## config.mk

```make
export PLATFORM = asap7
export DESIGN_NAME = sipo_deserializer
export DESIGN_NICKNAME = d
export VERILOG_FILES = /design/src/rtl/sipo_deserializer.sv
export SDC_FILE = /design/constraint.sdc
export NUM_CORES = 1
export LEC_CHECK = 0
export BUFFER_PORTS_ARGS = -buffer_cell BUFx2_ASAP7_75t_R
export CAP_MARGIN = 20
export CORE_MARGIN = 2.5
export CORE_UTILIZATION = 30
export CORNER = BC
export DETAILED_ROUTE_END_ITERATION = 8
export PLACE_DENSITY = 0.55
export SYNTH_ARGS = -nofsm -noshare
export SYNTH_HDL_FRONTEND = slang
export SYNTH_SLANG_ARGS = --single-unit
```

## constraint.sdc

```tcl
# times in ps, capacitances in fF
create_clock -name clk -period 415 [get_ports clk]
set_input_delay 83 -clock clk [delete_from_list [all_inputs] [get_ports clk]]
set_output_delay 83 -clock clk [all_outputs]
set_load 5 [all_outputs]
```

## src/rtl/sipo_deserializer.sv

```systemverilog
// sipo_deserializer
// Serial-to-parallel receiver. A start strobe (qualified by sin_valid) aligns a
// frame, WIDTH valid bits are collected in a shift register, and the completed
// word is handed to a one-deep output buffer with a valid/ready handshake.
// A completed word that finds the buffer full and not draining is dropped and
// the sticky overrun flag is raised.
//
// Ports
//   clk, rst_n       rising-edge clock, asynchronous active-low reset
//   sin, sin_valid   serial bit and its qualifier
//   start            frame alignment strobe (only honoured with sin_valid)
//   dout, dout_valid received word, held stable until accepted
//   dout_ready       consumer accepts dout on dout_valid && dout_ready
//   busy             high while a frame is being collected
//   bit_cnt          bits received so far in the current frame
//   overrun          sticky drop flag, cleared by clr_ovr (a new drop wins)
module sipo_deserializer #(
    parameter int WIDTH      = 4,
    parameter bit MSB_FIRST  = 1'b1,
    parameter bit CONTINUOUS = 1'b0,
    localparam int CW        = $clog2(WIDTH) + 1
) (
    input  logic             clk,
    input  logic             rst_n,
    input  logic             sin,
    input  logic             sin_valid,
    input  logic             start,
    output logic [WIDTH-1:0] dout,
    output logic             dout_valid,
    input  logic             dout_ready,
    output logic             busy,
    output logic [CW-1:0]    bit_cnt,
    output logic             overrun,
    input  logic             clr_ovr
);

    typedef enum logic {IDLE = 1'b0, SHIFT = 1'b1} state_t;

    state_t           state_q, state_d;
    logic [WIDTH-1:0] shift_q, shift_d;
    logic [CW-1:0]    cnt_q, cnt_d;
    logic [WIDTH-1:0] dout_q, dout_d;
    logic             dout_valid_q, dout_valid_d;
    logic             overrun_q, overrun_d;

    logic             take_bit;
    logic             done;
    logic             buf_free;
    logic [WIDTH-1:0] base;
    logic [WIDTH-1:0] shifted;
    logic [CW-1:0]    cnt_inc;

    // A start bit (in either state) restarts the frame from an empty word,
    // which covers both the idle start and the resync case.
    always_comb begin
        take_bit = sin_valid && (start || (state_q == SHIFT));
        base     = start ? '0 : shift_q;
        cnt_inc  = (start ? '0 : cnt_q) + CW'(1);
        if (MSB_FIRST) shifted = {base[WIDTH-2:0], sin};
        else           shifted = {sin, base[WIDTH-1:1]};
        done     = take_bit && (cnt_inc == CW'(WIDTH));
        // The buffer can take a new word if empty or being drained this edge.
        buf_free = !dout_valid_q || dout_ready;
    end

    // State register
    always_ff @(posedge clk or negedge rst_n) begin
        if (!rst_n) state_q <= IDLE;
        else        state_q <= state_d;
    end

    // Next-state logic
    always_comb begin
        state_d = state_q;
        if (done)          state_d = CONTINUOUS ? SHIFT : IDLE;
        else if (take_bit) state_d = SHIFT;
    end

    // Output logic
    always_comb begin
        busy = (state_q == SHIFT);
    end

    // Datapath next values
    always_comb begin
        shift_d      = shift_q;
        cnt_d        = cnt_q;
        dout_d       = dout_q;
        dout_valid_d = dout_valid_q;
        overrun_d    = overrun_q;

        if (done) begin
            shift_d = '0;
            cnt_d   = '0;
        end else if (take_bit) begin
            shift_d = shifted;
            cnt_d   = cnt_inc;
        end

        if (done && buf_free) begin
            dout_d       = shifted;
            dout_valid_d = 1'b1;
        end else if (dout_valid_q && dout_ready) begin
            dout_valid_d = 1'b0;
        end

        // Set has priority over clear.
        if (done && !buf_free) overrun_d = 1'b1;
        else if (clr_ovr)      overrun_d = 1'b0;
    end

    always_ff @(posedge clk or negedge rst_n) begin
        if (!rst_n) begin
            shift_q      <= '0;
            cnt_q        <= '0;
            dout_q       <= '0;
            dout_valid_q <= 1'b0;
            overrun_q    <= 1'b0;
        end else begin
            shift_q      <= shift_d;
            cnt_q        <= cnt_d;
            dout_q       <= dout_d;
            dout_valid_q <= dout_valid_d;
            overrun_q    <= overrun_d;
        end
    end

    assign dout       = dout_q;
    assign dout_valid = dout_valid_q;
    assign bit_cnt    = cnt_q;
    assign overrun    = overrun_q;

endmodule

```

==> impl_metrics.tcl, run 1 <==
set metrics [dict create \
    status "completed" \
    cts_inserted_buffers 3 \
    wl_um 178 \
    tns_ps 0 \
    cts_buffer_depth 2 \
    arrival_ps 127 \
    drv_cap 0 \
    peakVddDrop_mv 3.94 \
    synth.ff_latch_count 13 \
    hold_ws_ps 37.9 \
    crit_required_ps 332 \
    fin_crit_sh 0.505 \
    ctsHtreeMaxLevel 1 \
    overflow 0 \
    syn-mean-instance-area_um2 0.157 \
    m2Wirelength_um 76 \
    syn_area_um2 9.56 \
    critPathLaunchType "flop" \
    yosys_warnings 1 \
    grt_pass1_vias 555 \
    grt_pass1_wl_um 281 \
    wl_per_cell_um 1.37 \
    drive_gt1_frac 0.422 \
    fin_skew_ps 2.22 \
    cts_root_buf "BUFx2" \
    dieArea_um2 113 \
    power.total_uw 148 \
    hold_viol_final 0 \
    areaGrowthSynthToFinish_pct 29.1 \
    max_freq_mhz 4770 \
    cp_slowest_cell "DFFASRHQNx1" \
    pwr-share-clk 0.190 \
    p_seq_frac 0.422 \
    combPwrFrac 0.389 \
    post_cts_resize_count 0 \
    end_kind "primary output" \
    rsz0062_at_grt "false" \
    fin_nets 98 \
    crit_type "reg -> out" \
    pin_count 17 \
    final_util 0.411 \
    seq_area_frac_synth 0.515 \
    cell_internal_pwr_uw 89.5 \
    hold_start "shift_q[0]" \
    hold_class "reg -> reg" \
    dr_wl_m3_um 69 \
    yosysUniqueCellTypes 24 \
    port_buffers 16 \
    finalSetupViolations 0 \
    clk_latency_ps 31 \
    grt_start_max_net_pins 14 \
    rows 20 \
    switchingPower_uw 58.6 \
    first_pass_iters 2 \
    hold-path-endpoint "shift_q[0]" \
    hpwl_um 150 \
    cts_hold_buf 0 \
    num_vias 598 \
    track_usage 0.0203 \
    hold_depth 1 \
    die_w_um 10.6 \
    tightest_slew_ps 42.4 \
    r2r_start "bit_cnt[0]" \
    layout.cells.non_filler 130 \
    slew_headroom 0.867 \
    die-height_um 10.6 \
    p_per_area_nw_per_um2 12000 \
    rr_worst_depth 4 \
    clkTransAtPathRegs_ps 18 \
    rr_endpoint "dout[3]" \
    reg2reg_slack_ps 261 \
    path_cells "INVx1 -> BUFx2" \
    period_minus_slack_ps 210 \
    n_antenna_cell 0 \
    placed_area_um2 12.1 \
    ant_nets 0 \
    placed_cells_incl_taps 126 \
    tritoncts "built" \
    pre_cts_ws_ps 218 \
    syn_inst 61 \
    drv_slew 0 \
    finish.instance_area_um2 12.3 \
    drcViolationCount 0 \
    sw_frac_of_total 0.395 \
    critPathMaxFanout 4 \
    p_leak_nw 5.46 \
    critical-path-max-stage-delay_ps 55 \
    core_region_area_um2 30.0 \
    clkSinkCount 13 \
    routed_via_density 4.60 \
    initial_core_util 0.318 \
    gp_congestion 0.450 \
    drt_iter0_markers 11 \
    route.m4.wl_um 22 \
    cts_setup_buffers 0 \
    fin_ws_ps 205 \
]
==> synth_stat cells, drive strengths merged <==
cell,number,area (um^2)
AND5,1,0.292
OR3,1,0.102
AND4,1,0.117
OR2,4,0.408
OAI21,1,0.117
NOR2,2,0.233
TIEHI,1,0.0437
INV,13,0.627
OA211,1,0.117
BUF,3,0.365
DFFASRHQN,13,4.93
AOI21,3,0.350
OA21,4,0.408
AO21,3,0.292
OAI22,4,0.583
AND3,4,0.350
NAND2,2,0.233
==> logic make-up (layout without fill, tap and decap cells) <==
logic type | Yosys count | after routing | synth area share
AOI/OAI and AO/OA | 16 | 16 | 0.195
buffers and inverters | 16 | 33 | 0.104
DFF | 13 | 13 | 0.515
other | 1 | 13 | 0.00457
and+or+nand+nor | 15 | 15 | 0.181
==> critical path: cells and delay by family, from the launching register on <==
kind / cells / cell delay [ps]
buf+inv: 2 / 40
flops: 1 / 55
==> power by group through the flow <==
stage	clock network, mW	registers [mW]	logic (mW)
after CTS	0.0290	0.0627	0.0590
after global routing	0.0307	0.0633	0.0609
after global placement	0	0.0638	0.0587
final	0.0281	0.0625	0.0576
after floorplan	0	0.0631	0.0441
after detailed placement	0	0.0639	0.0589
==> worst max path at each step <==
stage               start    endpoint  slack (ps)  cells past startpoint
2_1_floorplan       start     dout[0]         234                      5
3_3_place_gp        start     dout[0]         219                      5
3_5_place_dp        start     overrun         218                      5
4_1_cts        bit_cnt[0]  bit_cnt[0]         204                      2
5_1_grt        bit_cnt[0]  bit_cnt[0]         200                      2
6_report       bit_cnt[0]  bit_cnt[0]         205                      2
==> flip-flops by register name (all words and copies together) (netlist names) <==
| register | cells |
|---|---|
| bit_cnt | 3 |
| dout_valid | 1 |
| overrun | 1 |
| busy | 1 |
| shift_q | 3 |
| dout | 4 |
==> cells in the final DEF (no fill, tap or decap), types with 2 or more instances in the layout <==
cell and count:
AND3x1 4, TIEHIx1 13, AOI21x1 3, BUFx2 20, OR2x4 2, AO21x2 2, OAI22x1 4, OA21x2 4
DFFASRHQNx1 13, OR2x2 2, INVx1 11
==> routing by layer <==
metal  vias to the layer above  track usage  share of wire
M3                          26       0.0300           0.39
M6                           0            0              0
M5                           0       0.0115          0.056
M7                           -            0              0
M2                         321       0.0430           0.43
M1                         241            -              -
M4                          10       0.0175           0.12
==> cell type report <==
type | instances | area (um^2)
Timing Repair Buffer | 16 | 1.17
Fill cell | 155 | 17.7
Clock buffer | 4 | 0.292
Inverter | 13 | 0.627
Tap cell | 40 | 1.17
Multi-Input combinational cell | 31 | 3.60
Sequential cell | 13 | 4.93
Tie cell | 13 | 0.569
Note: power is estimated with default switching activity, not from simulation.
==> run 2: changes to the inputs <==
==> constraint.sdc (replaced) <==
# times in ps, capacitances in fF
create_clock -name clk -period 199 [get_ports clk]
set_input_delay 39.8 -clock clk [delete_from_list [all_inputs] [get_ports clk]]
set_output_delay 39.8 -clock clk [all_outputs]
set_load 5 [all_outputs]
==> impl_metrics.tcl, run 2 (same netlist as run 1, synthesis figures left out) <==
set metrics [dict create \
    p_per_area_nw_per_um2 25000 \
    clk_latency_ps 30 \
    drv_cap 0 \
    rr_endpoint "dout[3]" \
    crit_required_ps 159 \
    cts_buffer_depth 2 \
    finish.instance_area_um2 12.3 \
    cts_root_buf "BUFx2" \
    p_leak_nw 5.46 \
    end_kind "primary output" \
    track_usage 0.0205 \
    initial_core_util 0.318 \
    cts_setup_buffers 0 \
    switchingPower_uw 122 \
    r2r_start "bit_cnt[0]" \
    gp_congestion 0.450 \
    cp_slowest_cell "DFFASRHQNx1" \
    clkSinkCount 13 \
    die_w_um 10.6 \
    cell_internal_pwr_uw 187 \
    post_cts_resize_count 0 \
    fin_crit_sh 0.834 \
    clkTransAtPathRegs_ps 17 \
    p_seq_frac 0.423 \
    rows 20 \
    die-height_um 10.6 \
    grt_start_max_net_pins 14 \
    reg2reg_slack_ps 44 \
    core_region_area_um2 30.0 \
    combPwrFrac 0.389 \
    fin_skew_ps 2.01 \
    tns_ps 0 \
    wl_um 178 \
    cts_hold_buf 0 \
    sw_frac_of_total 0.394 \
    tightest_slew_ps 42.1 \
    ant_nets 0 \
    max_freq_mhz 6020 \
    mostFrequentLayoutCells "20 x BUFx2, 13 x DFFASRHQNx1, 13 x TIEHIx1" \
    path_cells "INVx1 -> BUFx2" \
    drt_iter0_markers 21 \
    critPathMaxFanout 4 \
    dieArea_um2 113 \
    peakVddDrop_mv 8.23 \
    pin_count 17 \
    drv_slew 0 \
    tritoncts "built" \
    slew_headroom 0.868 \
    finalSetupViolations 0 \
    rsz0062_at_grt "false" \
    areaGrowthSynthToFinish_pct 29.1 \
    overflow 0 \
    arrival_ps 126 \
    hold_viol_final 0 \
    critical-path-max-stage-delay_ps 55 \
    crit_type "reg -> out" \
    cp.buffers_inverters 2 \
    layout.cells.non_filler 130 \
    critical_path.top_delay_family "flip-flops" \
    fin_nets 98 \
    rr_worst_depth 4 \
    n_antenna_cell 0 \
    wl_per_cell_um 1.37 \
    port_buffers 16 \
    period_minus_slack_ps 166 \
    final_common_cell "BUFx2" \
    num_vias 610 \
    power.total_uw 308 \
    placed_cells_incl_taps 126 \
    critPathLaunchType "flop" \
    pwr-share-clk 0.188 \
    placed_area_um2 12.1 \
    drive_gt1_frac 0.422 \
    grt_pass1_vias 578 \
    ctsHtreeMaxLevel 1 \
    routed_via_density 4.69 \
    first_pass_iters 2 \
    hold_class "in -> async" \
    grt_pass1_wl_um 282 \
    status "completed" \
    drcViolationCount 0 \
    hold_ws_ps 11.1 \
    hpwl_um 151 \
    cts_inserted_buffers 3 \
    largest_reg_flops 4 \
]
## run 2: cell counts in the layout (fill, tap and decap cells not counted)
No cell type changed its count.
## run 2: worst max path at each step
stage / start / slack (ps) / to / depth (start not counted)
after global placement: start / 46 / dout[0] / 5
after global routing: bit_cnt[0] / 27 / bit_cnt[0] / 2
after detailed placement: start / 46 / dout[0] / 5
after floorplan: bit_cnt[0] / 51 / dout[3] / 4
after CTS: bit_cnt[0] / 31 / bit_cnt[0] / 2
final: bit_cnt[0] / 33 / bit_cnt[0] / 2
## run 2: worst reg2reg max path, delay by kind of cell, from the launching register on
| kind | cells | stage delay, ps |
|---|---|---|
| flip-flops | 1 | 54 |
| AND/OR/NAND/NOR | 2 | 47 |
| AO/OA/AOI/OAI | 2 | 41 |
## run 2: power by group through the flow
stage	registers [mW]	clock network (mW)	logic, mW
after CTS	0.131	0.0605	0.123
after global placement	0.133	0	0.122
after global routing	0.132	0.0639	0.127
after detailed placement	0.133	0	0.123
after floorplan	0.132	0	0.0920
final	0.130	0.0580	0.120
## run 2: final cells by class
cell class	instances	area, um^2
Tap cell	40	1.17
Inverter	13	0.627
Timing Repair Buffer	16	1.17
Sequential cell	13	4.93
Clock buffer	4	0.292
Tie cell	13	0.569
Multi-Input combinational cell	31	3.60
Fill cell	164	17.7
## run 2: stage by stage
step	setup slack (ps)	utilization
after floorplan	50.6	-
after CTS	30.6	0.411
after global routing	26.8	0.411
final	33.0	0.411
after global placement	46.2	0.401
after detailed placement	45.6	0.401
## run 2: metal layers
metal  routed length, um  share of wire  vias up  track usage
M7                     0              0        -            0
M6                     0              0        0            0
M5                    12          0.067        0       0.0130
M4                    21           0.12       10       0.0168
M3                    67           0.38       29       0.0286
M2                    75           0.42      330       0.0449
M1                     -              -      241            -
==> run 3: changes to the inputs <==
--- a/config.mk
+++ b/config.mk
@@ -5,13 +5,14 @@
 export SDC_FILE = /design/constraint.sdc
 export NUM_CORES = 1
 export LEC_CHECK = 0
+export ABC_AREA = 1
 export BUFFER_PORTS_ARGS = -buffer_cell BUFx2_ASAP7_75t_R
 export CAP_MARGIN = 20
 export CORE_MARGIN = 2.5
 export CORE_UTILIZATION = 30
 export CORNER = BC
 export DETAILED_ROUTE_END_ITERATION = 8
-export PLACE_DENSITY = 0.55
+export PLACE_DENSITY = 0.54
 export SYNTH_ARGS = -nofsm -noshare
 export SYNTH_HDL_FRONTEND = slang
 export SYNTH_SLANG_ARGS = --single-unit
==> constraint.sdc (replaced) <==
# times in ps, capacitances in fF
create_clock -name clk -period 160 [get_ports clk]
set_input_delay 32 -clock clk [delete_from_list [all_inputs] [get_ports clk]]
set_output_delay 32 -clock clk [all_outputs]
set_load 5 [all_outputs]
==> impl_metrics.tcl, run 3 <==
set metrics [dict create \
    drive_gt1_frac 0.317 \
    crit_type "reg -> out" \
    hold_class "in -> async" \
    synth-simple-area-share 0.295 \
    r2r_start "bit_cnt[1]" \
    clkSinkCount 13 \
    cts_root_buf "BUFx2" \
    yosys_warnings 1 \
    synthArstFlopShare 1.00 \
    reg2reg_slack_ps 14 \
    synthXorXnorAreaFrac 0 \
    first_pass_iters 2 \
    overflow 0 \
    p_per_area_nw_per_um2 25700 \
    rr_worst_depth 6 \
    cp_slowest_cell "DFFASRHQNx1" \
    status "completed" \
    drv_slew 0 \
    hold_viol_final 0 \
    fin_nets 112 \
    post_cts_resize_count 0 \
    synth_top_area_frac 0.464 \
    wl_per_cell_um 1.31 \
    critPathMaxFanout 3 \
    synth_compound_area_frac 0.148 \
    finish.instance_area_um2 13.9 \
    cts_buffer_depth 2 \
    yosys-top-cells-area "DFFASRHQNx1 46%, NAND2x2 6.9%, INVx1 6.6%, NOR2x1 6.6%, NAND3x1 6.0%" \
    critPathLaunchType "flop" \
    power.total_uw 356 \
    slew_headroom 0.828 \
    core_region_area_um2 33.4 \
    syn_area_um2 10.6 \
    critical-path-max-stage-delay_ps 53 \
    crit_required_ps 128 \
    die-height_um 11.0 \
    ant_nets 0 \
    hpwl_um 164 \
    peakVddDrop_mv 10.0 \
    syn-mean-instance-area_um2 0.150 \
    final_common_cell "BUFx2" \
    drcViolationCount 0 \
    synth_common_cells "16 x INVx1, 13 x DFFASRHQNx1, 8 x NOR2x1" \
    clkTransAtPathRegs_ps 17 \
    final_util 0.415 \
    drt_iter0_markers 33 \
    cts_hold_buf 0 \
    die_w_um 11.0 \
    finalSetupViolations 0 \
    rsz0062_at_grt "false" \
    top_layer "M5" \
    n_antenna_cell 0 \
    dieArea_um2 120 \
    cts_setup_buffers 0 \
    grt_start_max_net_pins 14 \
    grt_pass1_vias 680 \
    routed_via_density 4.50 \
    drv_cap 0 \
    pin_count 17 \
    grt_pass1_wl_um 329 \
    port_buffers 16 \
    tritoncts "built" \
    end_kind "primary output" \
    placed_cells_incl_taps 142 \
    dr_wl_m3_um 78 \
    path_cells "INVx1 -> BUFx2" \
    synth.ff_latch_count 13 \
    p_leak_nw 5.78 \
    max_freq_mhz 6460 \
    synth.most_common_cell "INVx1" \
    areaGrowthSynthToFinish_pct 30.5 \
    synth_top_area_cell "DFFASRHQNx1" \
    rr_endpoint "dout[0]" \
    wl_um 191 \
    layout.cells.non_filler 146 \
    synth_comb_area_leader "simple AND/OR/NAND/NOR gates" \
    synthAdderAreaFrac 0 \
    placed_area_um2 13.6 \
    gp_congestion 0.433 \
    tightest_slew_ps 55.2 \
    cts_inserted_buffers 3 \
    ctsHtreeMaxLevel 1 \
    syn_inst 71 \
    tns_ps 0 \
    fin_crit_sh 0.968 \
    track_usage 0.0214 \
    largest_reg_flops 4 \
    route.m4.wl_um 22 \
    fin_skew_ps 1.63 \
    yosysUniqueCellTypes 17 \
    mostFrequentLayoutCells "20 x BUFx2, 16 x INVx1, 13 x DFFASRHQNx1, 13 x TIEHIx1, 8 x NOR2x1" \
    arrival_ps 123 \
    m2Wirelength_um 79 \
    synth-main-ff-cell "DFFASRHQNx1" \
    seq_area_frac_synth 0.464 \
    clk_latency_ps 30 \
    num_vias 657 \
    initial_core_util 0.318 \
    rows 21 \
    period_minus_slack_ps 155 \
]
## run 3: changes by cell type after synthesis, moves of 3 or more
cell,before,now
NOR2x1,1,8
INVx1,11,16
AND3x1,4,0
NAND2x2,1,5
NAND3x1,0,4
OAI21x1,1,5
NAND2x1,1,4
## run 3: worst max-delay path by stage
stage | from | end | slack (ps) | depth (start not counted)
after floorplan | bit_cnt[1] | dout[0] | 7 | 6
after global placement | start | dout[0] | 10 | 7
after detailed placement | start | dout[1] | 9 | 7
after CTS | bit_cnt[0] | bit_cnt[0] | 4 | 2
after global routing | bit_cnt[0] | bit_cnt[0] | 1 | 2
final | bit_cnt[0] | bit_cnt[0] | 5 | 2
## run 3: metal layers
metal	GRT usage	vias to the layer above
M3	0.0338	32
M2	0.0485	347
M1	-	270
M4	0.0139	8
M5	0.00975	0
M7	0	-
M6	0	0
## run 3: cell families (layout without fill, tap and decap cells)
family,count (synthesis),count (layout)
compound gates,13,13
buf+inv,18,39
flops,13,13
other cells,1,13
simple gates,26,26
## run 3: worst max-delay path, delay by kind of cell (launching register included)
family	cells	cell delay, ps
buffers and inverters	2	39
flip-flops	1	53
## run 3: layout make-up
class / instances / area (um^2)
Sequential cell: 13 / 4.93
Multi-Input combinational cell: 39 / 4.71
Timing Repair Buffer: 18 / 1.34
Tie cell: 13 / 0.569
Tap cell: 42 / 1.22
Inverter: 17 / 0.802
Clock buffer: 4 / 0.292
Fill cell: 188 / 19.5
## run 3: power breakdown
part | leakage (nW) | internal, mW | switching (mW)
clock | 0.174 | 0.0333 | 0.0396
combinational | 4.20 | 0.0525 | 0.0981
sequential | 1.41 | 0.120 | 0.0131
## run 3: stage by stage
step           worst slack [ps]  hold WS, ps
3_5_place_dp               9.00         36.5
4_1_cts                    4.42         4.07
5_1_grt                    1.01         3.63
6_report                   5.13         3.65
3_3_place_gp               9.56         36.7
2_1_floorplan              6.67         15.1
